File: src/rtl/unconfig_int_pkg.sv
// Shared definitions for the nibble-serial subtractor.
// Holds the default operand width, the slice width processed per cycle,
// the resulting slice count and the controller state type.
package unconfig_int_pkg;

  localparam int unsigned DEFAULT_WIDTH = 32;
  localparam int unsigned DEFAULT_NIB   = 4;
  localparam int unsigned NUM_NIB       = DEFAULT_WIDTH / DEFAULT_NIB;

  typedef enum logic [1:0] {
    IDLE = 2'd0,
    RUN  = 2'd1,
    DONE = 2'd2
  } state_e;

endpackage

File: src/rtl/ripple_adder_4bit.sv
// 4-bit adder with carry-in and carry-out.
// Ports:
//   A, B  - 4-bit addends
//   Cin   - carry in
//   Sum   - 4-bit sum
//   Cout  - carry out
module ripple_adder_4bit (
  output logic [3:0] Sum,
  output logic       Cout,
  input  logic [3:0] A,
  input  logic [3:0] B,
  input  logic       Cin
);

  assign {Cout, Sum} = {1'b0, A} + {1'b0, B} + {4'b0000, Cin};

endmodule

File: src/rtl/unconfig_int_sub_seq.sv
// Sequential subtractor: computes c = a - b one NIB-bit slice per cycle,
// LSB first, as a + ~b + 1 through a single 4-bit adder.
// Ports:
//   clk, rst             - clock, synchronous active-high reset
//   in_valid / in_ready  - operand handshake (a = minuend, b = subtrahend)
//   out_valid / out_ready- result handshake
//   c                    - difference modulo 2^WIDTH
//   borrow               - unsigned a < b
//   overflow             - signed a - b out of range
// NIB must match the adder slice width (4).
module unconfig_int_sub_seq
  import unconfig_int_pkg::*;
#(
  parameter int unsigned WIDTH = unconfig_int_pkg::DEFAULT_WIDTH,
  parameter int unsigned NIB   = unconfig_int_pkg::DEFAULT_NIB
) (
  input  logic             clk,
  input  logic             rst,
  input  logic             in_valid,
  output logic             in_ready,
  input  logic [WIDTH-1:0] a,
  input  logic [WIDTH-1:0] b,
  output logic             out_valid,
  input  logic             out_ready,
  output logic [WIDTH-1:0] c,
  output logic             borrow,
  output logic             overflow
);

  localparam int unsigned NumNib = WIDTH / NIB;
  localparam int unsigned CntW   = (NumNib > 1) ? $clog2(NumNib) : 1;
  localparam logic [CntW-1:0] LastCnt = CntW'(NumNib - 1);

  state_e            state_q, state_d;
  logic [WIDTH-1:0]  a_q, a_d;
  logic [WIDTH-1:0]  b_q, b_d;
  logic [WIDTH-1:0]  c_q, c_d;
  logic [CntW-1:0]   cnt_q, cnt_d;
  logic              carry_q, carry_d;
  logic              borrow_q, borrow_d;
  logic              overflow_q, overflow_d;

  logic [NIB-1:0]    a_slice;
  logic [NIB-1:0]    b_slice;
  logic [NIB-1:0]    sum_slice;
  logic              slice_cout;

  assign a_slice = a_q[cnt_q*NIB +: NIB];
  assign b_slice = b_q[cnt_q*NIB +: NIB];

  // Subtraction as a + ~b with the carry register seeded to 1 on acceptance.
  ripple_adder_4bit u_adder (
    .Sum  (sum_slice),
    .Cout (slice_cout),
    .A    (a_slice),
    .B    (~b_slice),
    .Cin  (carry_q)
  );

  assign in_ready  = (state_q == IDLE) && !rst;
  assign out_valid = (state_q == DONE) && !rst;
  assign c         = c_q;
  assign borrow    = borrow_q;
  assign overflow  = overflow_q;

  always_comb begin
    state_d    = state_q;
    a_d        = a_q;
    b_d        = b_q;
    c_d        = c_q;
    cnt_d      = cnt_q;
    carry_d    = carry_q;
    borrow_d   = borrow_q;
    overflow_d = overflow_q;

    unique case (state_q)
      IDLE: begin
        if (in_valid && in_ready) begin
          a_d        = a;
          b_d        = b;
          c_d        = '0;
          cnt_d      = '0;
          carry_d    = 1'b1;
          borrow_d   = 1'b0;
          overflow_d = 1'b0;
          state_d    = RUN;
        end
      end

      RUN: begin
        c_d[cnt_q*NIB +: NIB] = sum_slice;
        carry_d               = slice_cout;
        if (cnt_q == LastCnt) begin
          cnt_d      = '0;
          state_d    = DONE;
          // Final slice carries the result MSB, so flags use it directly.
          borrow_d   = ~slice_cout;
          overflow_d = (a_q[WIDTH-1] != b_q[WIDTH-1]) &&
                       (sum_slice[NIB-1] != a_q[WIDTH-1]);
        end else begin
          cnt_d = cnt_q + 1'b1;
        end
      end

      DONE: begin
        if (out_ready) begin
          state_d = IDLE;
        end
      end

      default: begin
        state_d = IDLE;
      end
    endcase
  end

  always_ff @(posedge clk) begin
    if (rst) begin
      state_q    <= IDLE;
      a_q        <= '0;
      b_q        <= '0;
      c_q        <= '0;
      cnt_q      <= '0;
      carry_q    <= 1'b0;
      borrow_q   <= 1'b0;
      overflow_q <= 1'b0;
    end else begin
      state_q    <= state_d;
      a_q        <= a_d;
      b_q        <= b_d;
      c_q        <= c_d;
      cnt_q      <= cnt_d;
      carry_q    <= carry_d;
      borrow_q   <= borrow_d;
      overflow_q <= overflow_d;
    end
  end

endmodule

File: config.mk
export PLATFORM = asap7
export DESIGN_NAME = unconfig_int_sub_seq
export DESIGN_NICKNAME = d
export VERILOG_FILES = /design/src/rtl/unconfig_int_pkg.sv /design/src/rtl/ripple_adder_4bit.sv /design/src/rtl/unconfig_int_sub_seq.sv
export SDC_FILE = /design/constraint.sdc
export NUM_CORES = 1
export LEC_CHECK = 0
export BUFFER_PORTS_ARGS = -buffer_cell BUFx2_ASAP7_75t_R
export CAP_MARGIN = 10
export CORE_MARGIN = 1.5
export CORE_UTILIZATION = 27
export CORNER = TC
export DETAILED_ROUTE_END_ITERATION = 16
export PLACE_DENSITY = 0.54
export SLEW_MARGIN = 20
export SYNTH_ARGS = -nofsm -noshare
export SYNTH_HDL_FRONTEND = slang
export SYNTH_SLANG_ARGS = --single-unit
File: constraint.sdc
# times in ps, capacitances in fF
create_clock -name clk -period 930 [get_ports clk]
set_clock_uncertainty 5 [all_clocks]
set_input_delay 46.5 -clock clk [delete_from_list [all_inputs] [get_ports clk]]
set_output_delay 46.5 -clock clk [all_outputs]
set_load 1 [all_outputs]
==> results.yml, run 1 <==
timing:
  finalSetupViolCount: 0
  rsz0062_at_grt: "no"
  max_freq_mhz: 1460
  relSlewSlack_pct: 29.0
  hold_viol_final: 0
  finalSetupTns_ps: 0
  slew_violations: 0
  period_needed_ps: 683
  timing.final.crit_share_pct: 73.4
  tightest_slew_ps: 227
critical_path:
  critPathMostFrequentCell: "OA21x2"
  cp_cell_sequence: "INVx1, NAND2x1, OA21x2, OA21x2, OA21x2, NOR2x1, FAx1, INVx1, AND2x2, AO33x2, AO31x2, OA31x2, OA22x2, OR5x1, NAND3x1"
  arrival_ps: 730
  cp-start-kind: "register"
  endpoint_kind: "register"
  worstPathMaxFanout: 22
  crit_type: "reg -> reg"
  cp_slowest_cell: "DFFHQNx1"
  max_stage_delay_ps: 124
  critPathRequiredTime_ps: 978
  crit_buf_inv: 2
  crit_family: "compound AO/OA/AOI/OAI gates"
yosys:
  netlist_instances: 564
  synth_top_flop_cell: "DFFHQNx1"
  synth-simple-area-share_pct: 14.8
  synth_fa_ha_area_share_pct: 0.537
  synth-seq-cells: 104
  synth_xor_area_share_pct: 0.422
  yosysUniqueCellTypes: 37
  synth_compound_area_share_pct: 35.7
  yosysSeqAreaShare_pct: 39.9
  yosys_warnings: 1
  syn_area_per_cell_um2: 0.135
  syn_area_um2: 76.0
  synth_comb_area_leader: "compound AO/OA/AOI/OAI gates"
  synth_fp_nets: 634
  ys_async_sr_fraction_pct: 0
floorplanning:
  core_area_um2: 276
  die_h_um: 19.8
  initial_core_util_pct: 27.6
  row_count: 61
  die_area_um2: 391
  die_w_um: 19.8
  io_pins: 104
clocking:
  cts_max_path_buffers: 2
  clockRootBuffer: "BUFx4"
  cts_resized: 0
  cts_sinks: 104
  clkSlewWorstSetupHoldPaths_ps: 30
  cts_tree: "built"
  htree_levels: 3
  cts_inserted_buffers: 9
  post-cts-setup-buffers: 0
  clk_latency_ps: 68
detailed_routing:
  totalWireLength_um: 1730
  postRouteAntennaNets: 0
  num_vias: 5270
  vias_per_cell: 6.37
  drc_errors: 0
  wire_per_inst_um: 2.09
  drt_iter0_drc: 138
  drt_pass1_iterations: 4
power_and_ir_drop:
  p_leak_nw: 80.2
  switchingPower_uw: 96.1
  ir_worst_vdd_mv: 1.03
  p_per_area_nw_per_um2: 3570
  cell_internal_pwr_uw: 227
  p_comb_share_pct: 25.8
  p_sw_share_pct: 29.7
  power_frac_seq_pct: 47.7
  clockPowerShare_pct: 26.4
global_routing:
  grt_first_pass_wirelength_um: 2650
  grt_remaining_overflow: 0
  gr-usage-all-layers_pct: 5.36
  grt_max_degree: 85
  grt_pass1_vias: 5083
placement:
  place.gp.congestion: 0.521
  place_hpwl_um: 1320
  placed_cells: 746
  port_buffers: 103
layout:
  diodes: 0
  layout.cells.non_filler: 827
  drive_gt1_share_pct: 49.8
  area_growth_pct: 19.0
  fillerInstances: 1325
  nNetsFinal: 770
run_status:
  status: "finished, final reports clean"
min_path:
  hp-class: "in -> reg"
job:
  drv_cap: 0
==> power groups by stage <==
stage | clock [mW] | sequential (mW) | combinational, mW
floorplan | 0 | 0.157 | 0.0682
global placement | 0 | 0.160 | 0.0790
detailed placement | 0 | 0.160 | 0.0790
CTS | 0.0871 | 0.154 | 0.0838
global route | 0.0910 | 0.155 | 0.0879
finish | 0.0854 | 0.154 | 0.0836
==> stage by stage <==
stage	setup slack [ps]	hold slack [ps]	cell area (um2)	total power, mW	util, %
2_1_floorplan	371	52.3	76.0	0.225	-
3_3_place_gp	258	61.6	83.6	0.239	30.3
3_5_place_dp	250	62.0	83.6	0.239	30.3
4_1_cts	249	6.57	90.5	0.325	32.8
5_1_grt	220	3.66	90.5	0.334	32.8
6_report	247	9.11	90.5	0.323	32.8
==> layout make-up <==
type / instances / area, um2 / share of cell area (%)
clock buffer: 14 / 1.95 / 2.16
clock inverter: 2 / 0.175 / 0.193
multi-input combinational: 354 / 39.1 / 43.2
timing repair buffer: 174 / 12.8 / 14.2
tap: 122 / 3.56 / 3.93
sequential: 104 / 30.3 / 33.5
inverter: 57 / 2.51 / 2.77
==> synth_stat cells (all sizes together), types with 4 or more instances <==
| cell type | instances | area, um2 |
|---|---|---|
| OA211 | 17 | 1.98 |
| OR2 | 5 | 0.437 |
| AO21 | 15 | 1.31 |
| AO211 | 4 | 0.933 |
| OA21 | 74 | 7.55 |
| OR3 | 20 | 1.75 |
| NAND2 | 26 | 2.27 |
| OA22 | 4 | 0.583 |
| BUF | 49 | 4.07 |
| AND2 | 49 | 4.29 |
| OAI21 | 67 | 7.81 |
| OAI22 | 29 | 4.23 |
| AND3 | 4 | 0.350 |
| INV | 57 | 2.51 |
| AOI21 | 4 | 0.467 |
| NOR2 | 6 | 0.525 |
| OR4 | 6 | 0.612 |
| DFFHQN | 104 | 30.3 |
==> tightest hold or removal path, cell delays in order <==
cell and delay, ps:
BUFx2 15, BUFx2 17, OA21x2 22
==> cell families after synthesis <==
group	after synthesis
flops	104
xor+xnor	2
fa+ha+maj	2
buf+inv	106
simple gates	123
compound gates	227
==> final timing paths <==
path	from	endpoint	slack, ps	cells after the start
min reg2reg	b_q[20]	b_q[20]	60	2
max	cnt_q[0]	overflow	247	15
min	a[5]	a_q[5]	9	3
max reg2reg	cnt_q[0]	overflow	247	15
==> layer usage <==
metal	global-route usage, %	wire length, um
M7	0	0
M6	0	0
M5	1.59	69
M3	9.85	753
M4	1.88	122
M2	13.0	783
==> placed cells by master, fill, tap and decap left out, types with 3 or more instances in the layout <==
cell      count
BUFx2       168
DFFHQNx1    104
OA21x2       74
OAI21x1      67
INVx1        56
AND2x2       49
OAI22x1      29
NAND2x1      26
OR3x1        20
OA211x2      17
AO21x1       15
BUFx4         9
NOR2x1        6
OR4x1         6
BUFx3         6
OR2x2         5
OA22x2        4
AO211x2       4
AND3x1        4
AOI21x1       4
OA31x2        3
NAND3x1       3
AO22x1        3
==> flip-flops by register name, indices dropped and copies added (netlist names) <==
signal / flops
overflow: 1
state_q: 2
c: 32
a_q: 32
cnt_q: 3
b_q: 32
carry_q: 1
borrow: 1
==> what timing repair did <==
action / 4_1_cts / 5_1_grt
setup endpoints to repair: 0 / 0
hold buffers: 65 / 0
hold endpoints to repair: 65 / 0
Note: power is estimated with default switching activity, not from simulation.
==> run 2: changes to the inputs <==
clock period = 695 ps   (was 930 ps; I/O delays follow)
==> run 2 against run 1 <==
Sequential cell count stayed put. Hold slack worse by 0.47 ps. Worst setup slack got worse by 120 ps. Combinational power rose by 42%. Critical path type unchanged. Critical endpoint unchanged. Highest routed layer unchanged.
==> results.yml, run 2 (same netlist as run 1, synthesis figures left out) <==
critical_path:
  cp-start-kind: "register"
  cp_slowest_cell: "DFFHQNx1"
  arrival_ps: 612
  critPathRequiredTime_ps: 743
  cp_cell_sequence: "BUFx6f, AND2x2, AO21x1, OA22x2, OA211x2, AO21x1, FAx1, INVx1, AND2x2, AO33x2, AO31x2, OA31x2, OA22x2, OR5x1, NAND3x1"
  crit_family: "compound AO/OA/AOI/OAI gates"
  endpoint_kind: "register"
  max_stage_delay_ps: 64
  startpoint: "cnt_q[1]"
  worstPathMaxFanout: 42
  crit_buf_inv: 2
  crit_type: "reg -> reg"
  r2r-start: "cnt_q[1]"
timing:
  tightest_slew_ps: 241
  finalSetupViolCount: 0
  max_freq_mhz: 1770
  slew_violations: 0
  relSlewSlack_pct: 24.7
  period_needed_ps: 564
  hold_viol_final: 0
  finalSetupTns_ps: 0
  timing.final.crit_share_pct: 81.2
  rsz0062_at_grt: "no"
detailed_routing:
  top_layer: "M5"
  wl_m3_um: 778
  drt_iter0_drc: 140
  totalWireLength_um: 1770
  wl_m4_um: 117
  postRouteAntennaNets: 0
  wire_per_inst_um: 1.98
  num_vias: 5656
  vias_per_cell: 6.31
  drt_pass1_iterations: 2
  drc_errors: 0
  wirelength_m2_um: 803
global_routing:
  grt_pass1_vias: 5423
  grt_first_pass_wirelength_um: 2770
  grt_max_degree: 50
  gr-usage-all-layers_pct: 5.52
  grt_remaining_overflow: 0
power_and_ir_drop:
  power_frac_seq_pct: 48.3
  p_sw_share_pct: 30.2
  p_leak_nw: 85.2
  switchingPower_uw: 128
  clockPowerShare_pct: 23.8
  cell_internal_pwr_uw: 296
  p_total_uw: 424
  ir_worst_vdd_mv: 1.26
  p_comb_share_pct: 27.9
  p_per_area_nw_per_um2: 4450
clocking:
  clk_latency_ps: 67
  clockRootBuffer: "BUFx4"
  clkSlewWorstSetupHoldPaths_ps: 29
  cts_sinks: 104
  post-cts-setup-buffers: 0
  htree_levels: 3
  cts_max_path_buffers: 2
  cts_inserted_buffers: 9
  cts_tree: "built"
layout:
  final_cell_mix: "BUFx2 (232), DFFHQNx1 (104), OA21x2 (74), OAI21x1 (67), INVx1 (56)"
  fin_util_pct: 34.6
  area_growth_pct: 25.6
  nNetsFinal: 840
  diodes: 0
  drive_gt1_share_pct: 54.3
  layout.cells.non_filler: 896
  multiInputGateArea_um2: 39.1
  final_common_cell: "BUFx2"
  regArea_um2: 30.3
  fillerInstances: 1419
  design_area_um2: 95.4
placement:
  port_buffers: 103
  place.gp.congestion: 0.536
  placed_cells: 751
  dpl-instance-area_um2: 84.2
  place_hpwl_um: 1320
floorplanning:
  die_area_um2: 391
  die_h_um: 19.8
  row_count: 61
  die_w_um: 19.8
  io_pins: 104
  initial_core_util_pct: 27.6
  core_area_um2: 276
min_path:
  hp-class: "in -> reg"
  min-delay-start: "in_valid"
job:
  drv_cap: 0
run_status:
  status: "finished, final reports clean"
-- run 2: worst register-to-register path, stage delays in order (launching register included) --
cell	delay, ps
DFFHQNx1	64
BUFx6f	40
AND2x2	38
AO21x1	21
OA22x2	25
OA211x2	35
AO21x1	27
FAx1	32
INVx1	29
AND2x2	28
AO33x2	38
AO31x2	25
OA31x2	25
OA22x2	46
OR5x1	58
NAND3x1	15
-- run 2: area by class of cell --
| class | count | share of cell area (%) |
|---|---|---|
| multi-input combinational | 354 | 41.0 |
| timing repair buffer | 244 | 19.1 |
| inverter | 57 | 2.63 |
| clock inverter | 1 | 0.0764 |
| clock buffer | 14 | 1.76 |
| tap | 122 | 3.73 |
| sequential | 104 | 31.8 |
-- run 2: per-layer routing --
metal,GRT usage [%],vias to the layer above
M1,-,2340
M2,13.4,3062
M3,10.1,202
M4,1.91,52
M5,1.66,0
M6,0,0
M7,0,-
-- run 2: worst paths after layout --
check	end	slack, ps	cells past startpoint
worst max-delay path	overflow	131	15
worst max register to register	overflow	131	15
worst min-delay path	state_q[0]	9	3
worst min register to register	a_q[5]	61	2
-- run 2: power groups by stage --
stage | Combinational, mW | Clock (mW) | Sequential (mW)
global route | 0.125 | 0.108 | 0.206
global placement | 0.107 | 0 | 0.213
CTS | 0.119 | 0.103 | 0.205
detailed placement | 0.107 | 0 | 0.213
finish | 0.119 | 0.101 | 0.205
floorplan | 0.0912 | 0 | 0.210
-- run 2: timing repair --
action	in CTS	in global routing
endpoints found under the hold margin	65	0
hold buffers	130	0
gates resized for setup	0	0
-- run 2: through the flow --
step	setup slack (ps)	hold WS (ps)
2_1_floorplan	136	40.6
3_3_place_gp	139	57.0
3_5_place_dp	133	57.2
4_1_cts	131	4.92
5_1_grt	108	2.65
6_report	131	8.64
==> run 3: changes to the inputs <==
ABC_AREA = 1   (was unset)
PLACE_DENSITY = 0.56   (was 0.54)
clock period = 500 ps   (was 695 ps; I/O delays follow)
==> run 3 against run 2 <==
Synthesized cell count grew 17%. Global-route usage grew 0.52 points. Wire length up 11%. Clock-buffer cell count is 4 lower. Critical endpoint is now c[9]. Largest power group unchanged. Largest cell class unchanged.
==> results.yml, run 3 <==
clocking:
  cts_tree: "built"
  cts_sinks: 104
  cts_max_path_buffers: 2
  clockRootBuffer: "BUFx4"
  clkSlewWorstSetupHoldPaths_ps: 33
  htree_levels: 3
  clk_latency_ps: 71
  cts_inserted_buffers: 9
timing:
  slew_violations: 0
  relSlewSlack_pct: 28.6
  rsz0062_at_grt: "no"
  max_freq_mhz: 2150
  finalSetupViolCount: 0
  whs_ps: 7.29
  hold_viol_final: 0
  finalSetupTns_ps: 0
  timing.final.crit_share_pct: 92.9
  tightest_slew_ps: 228
  period_needed_ps: 465
global_routing:
  grt_pass1_vias: 6107
  gr-usage-all-layers_pct: 6.03
  grt_max_degree: 104
  grt_remaining_overflow: 0
  grt_first_pass_wirelength_um: 3110
detailed_routing:
  wl_m4_um: 127
  wirelength_m2_um: 856
  drc_errors: 0
  drt_pass1_iterations: 4
  top_layer: "M5"
  postRouteAntennaNets: 0
  totalWireLength_um: 1960
  wire_per_inst_um: 1.83
  drt_iter0_drc: 136
  wl_m3_um: 909
  num_vias: 6497
  vias_per_cell: 6.05
yosys:
  yosysMostFrequentCell: "INVx1"
  netlist_instances: 659
  ys_async_sr_fraction_pct: 0
  yosysSeqAreaShare_pct: 39.0
  syn_area_um2: 77.7
  synthTopCellsByArea: "DFFHQNx1 (39%), AND3x1 (10%), AO21x1 (9.3%)"
  synth-seq-cells: 104
  yosys_warnings: 1
  yosys.area.top_type: "DFFHQNx1"
  yosys-top-cells-count: "INVx1 (125), DFFHQNx1 (104), AND3x1 (89)"
  syn_area_per_cell_um2: 0.118
  yosysUniqueCellTypes: 31
  synth_top_flop_cell: "DFFHQNx1"
  synth_fp_nets: 729
  synth_top_area_share_pct: 39.0
critical_path:
  crit_path_end: "c[9]"
  arrival_ps: 518
  cp_slowest_cell: "DFFHQNx2"
  r2r_end: "c[9]"
  cp-start-kind: "register"
  crit_type: "reg -> reg"
  worstPathMaxFanout: 11
  rr_worst_depth: 11
  r2r-start: "cnt_q[1]"
  endpoint_kind: "register"
  startpoint: "cnt_q[1]"
  max_stage_delay_ps: 85
  reg2reg_setup_slack_ps: 35
  critPathRequiredTime_ps: 553
  cp_cell_sequence: "INVx5, NOR2x2, AO22x1, OA21x2, AO21x1, FAx1, INVx1, FAx1, INVx1, AO32x1, AND2x2"
run_status:
  status: "finished, final reports clean"
layout:
  final_common_cell: "BUFx2"
  area_growth_pct: 32.8
  fin_util_pct: 36.4
  nNetsFinal: 1014
  drive_gt1_share_pct: 42.5
  layout.cells.non_filler: 1073
  final_cell_mix: "BUFx2 (300), INVx1 (123), DFFHQNx1 (102), AND3x1 (89), AO21x1 (83)"
  diodes: 0
power_and_ir_drop:
  p_leak_nw: 97.6
  p_per_area_nw_per_um2: 5770
  ir_worst_vdd_mv: 1.50
min_path:
  hp-class: "in -> reg"
placement:
  place_hpwl_um: 1400
  port_buffers: 103
  place.gp.congestion: 0.535
  placed_cells: 858
floorplanning:
  io_pins: 104
  die_w_um: 20.0
  die_area_um2: 398
  core_area_um2: 283
  row_count: 62
  initial_core_util_pct: 27.5
  die_h_um: 20.0
job:
  drv_cap: 0
## run 3: cell count changes after synthesis, moves of 8 or more
| cell | delta |
|---|---|
| AND2x2 | -8 |
| AND3x1 | +85 |
| AO21x1 | +68 |
| AO32x1 | +15 |
| AOI21x1 | +20 |
| BUFx2 | -9 |
| INVx1 | +69 |
| NOR2x1 | +31 |
| OA211x2 | -15 |
| OA21x2 | -62 |
| OAI21x1 | -44 |
| OAI22x1 | -24 |
| OR3x1 | -19 |
## run 3: logic make-up (layout without fill, tap and decap cells)
| kind of cell | after synthesis | in the layout | share of synthesized area [%] |
|---|---|---|---|
| flip-flops | 104 | 104 | 39.0 |
| adder cells (fa/ha/maj) | 2 | 2 | 0.526 |
| AO/OA/AOI/OAI | 183 | 183 | 24.9 |
| buffers and inverters | 170 | 460 | 12.5 |
| XOR/XNOR | 2 | 2 | 0.413 |
| AND/OR/NAND/NOR | 198 | 198 | 22.7 |
## run 3: area by class of cell
cell class | instances | area [um2]
clock buffers | 10 | 1.36
clock inverters | 6 | 0.904
fillers | 1525 | 180
inverters | 129 | 5.80
multi-input cells | 385 | 37.8
flip-flops and latches | 104 | 30.4
well taps | 124 | 3.62
repair buffers | 315 | 23.3
## run 3: worst min-delay path by stage
stage | endpoint | slack (ps) | cells after the start | startpoint
3_3_place_gp | overflow | 38 | 2 | rst
6_report | overflow | 7 | 5 | rst
3_5_place_dp | overflow | 38 | 2 | rst
4_1_cts | b_q[1] | -33 | 2 | b[1]
5_1_grt | overflow | 3 | 5 | rst
2_1_floorplan | overflow | 15 | 1 | rst
## run 3: power by group
| group | leakage (nW) | internal [mW] | switching (mW) |
|---|---|---|---|
| Sequential | 23.3 | 0.266 | 0.00809 |
| Combinational | 71.6 | 0.0742 | 0.0889 |
| Clock | 2.68 | 0.0614 | 0.0961 |
| Total | 97.6 | 0.402 | 0.193 |
## run 3: critical path, delay by kind of cell (launching register included)
kind,cells,cell delay [ps]
compound gates,4,119
buf+inv,3,95
fa+ha+maj,2,94
flops,1,85
simple gates,2,48
## run 3: per-layer routing
layer	up-vias	track usage, %
M3	289	11.6
M6	0	0
M7	-	0
M2	3438	14.3
M1	2707	-
M4	63	1.72
M5	0	1.79
## run 3: metrics by stage
stage | power [mW] | worst slack [ps] | area, um2
6_report | 0.595 | 35.3 | 103
3_5_place_dp | 0.419 | 9.72 | 86.2
3_3_place_gp | 0.419 | 18.8 | 86.2
2_1_floorplan | 0.395 | 50.2 | 77.7
5_1_grt | 0.615 | 11.1 | 103
4_1_cts | 0.595 | 6.95 | 101
## run 3: timing repair
item                                   in CTS  in global routing
hold buffers                              177                 20
resized for setup                           0                  4
setup buffers                               0                  2
setup endpoints to repair                   0                 11
endpoints found under the hold margin      67                  9
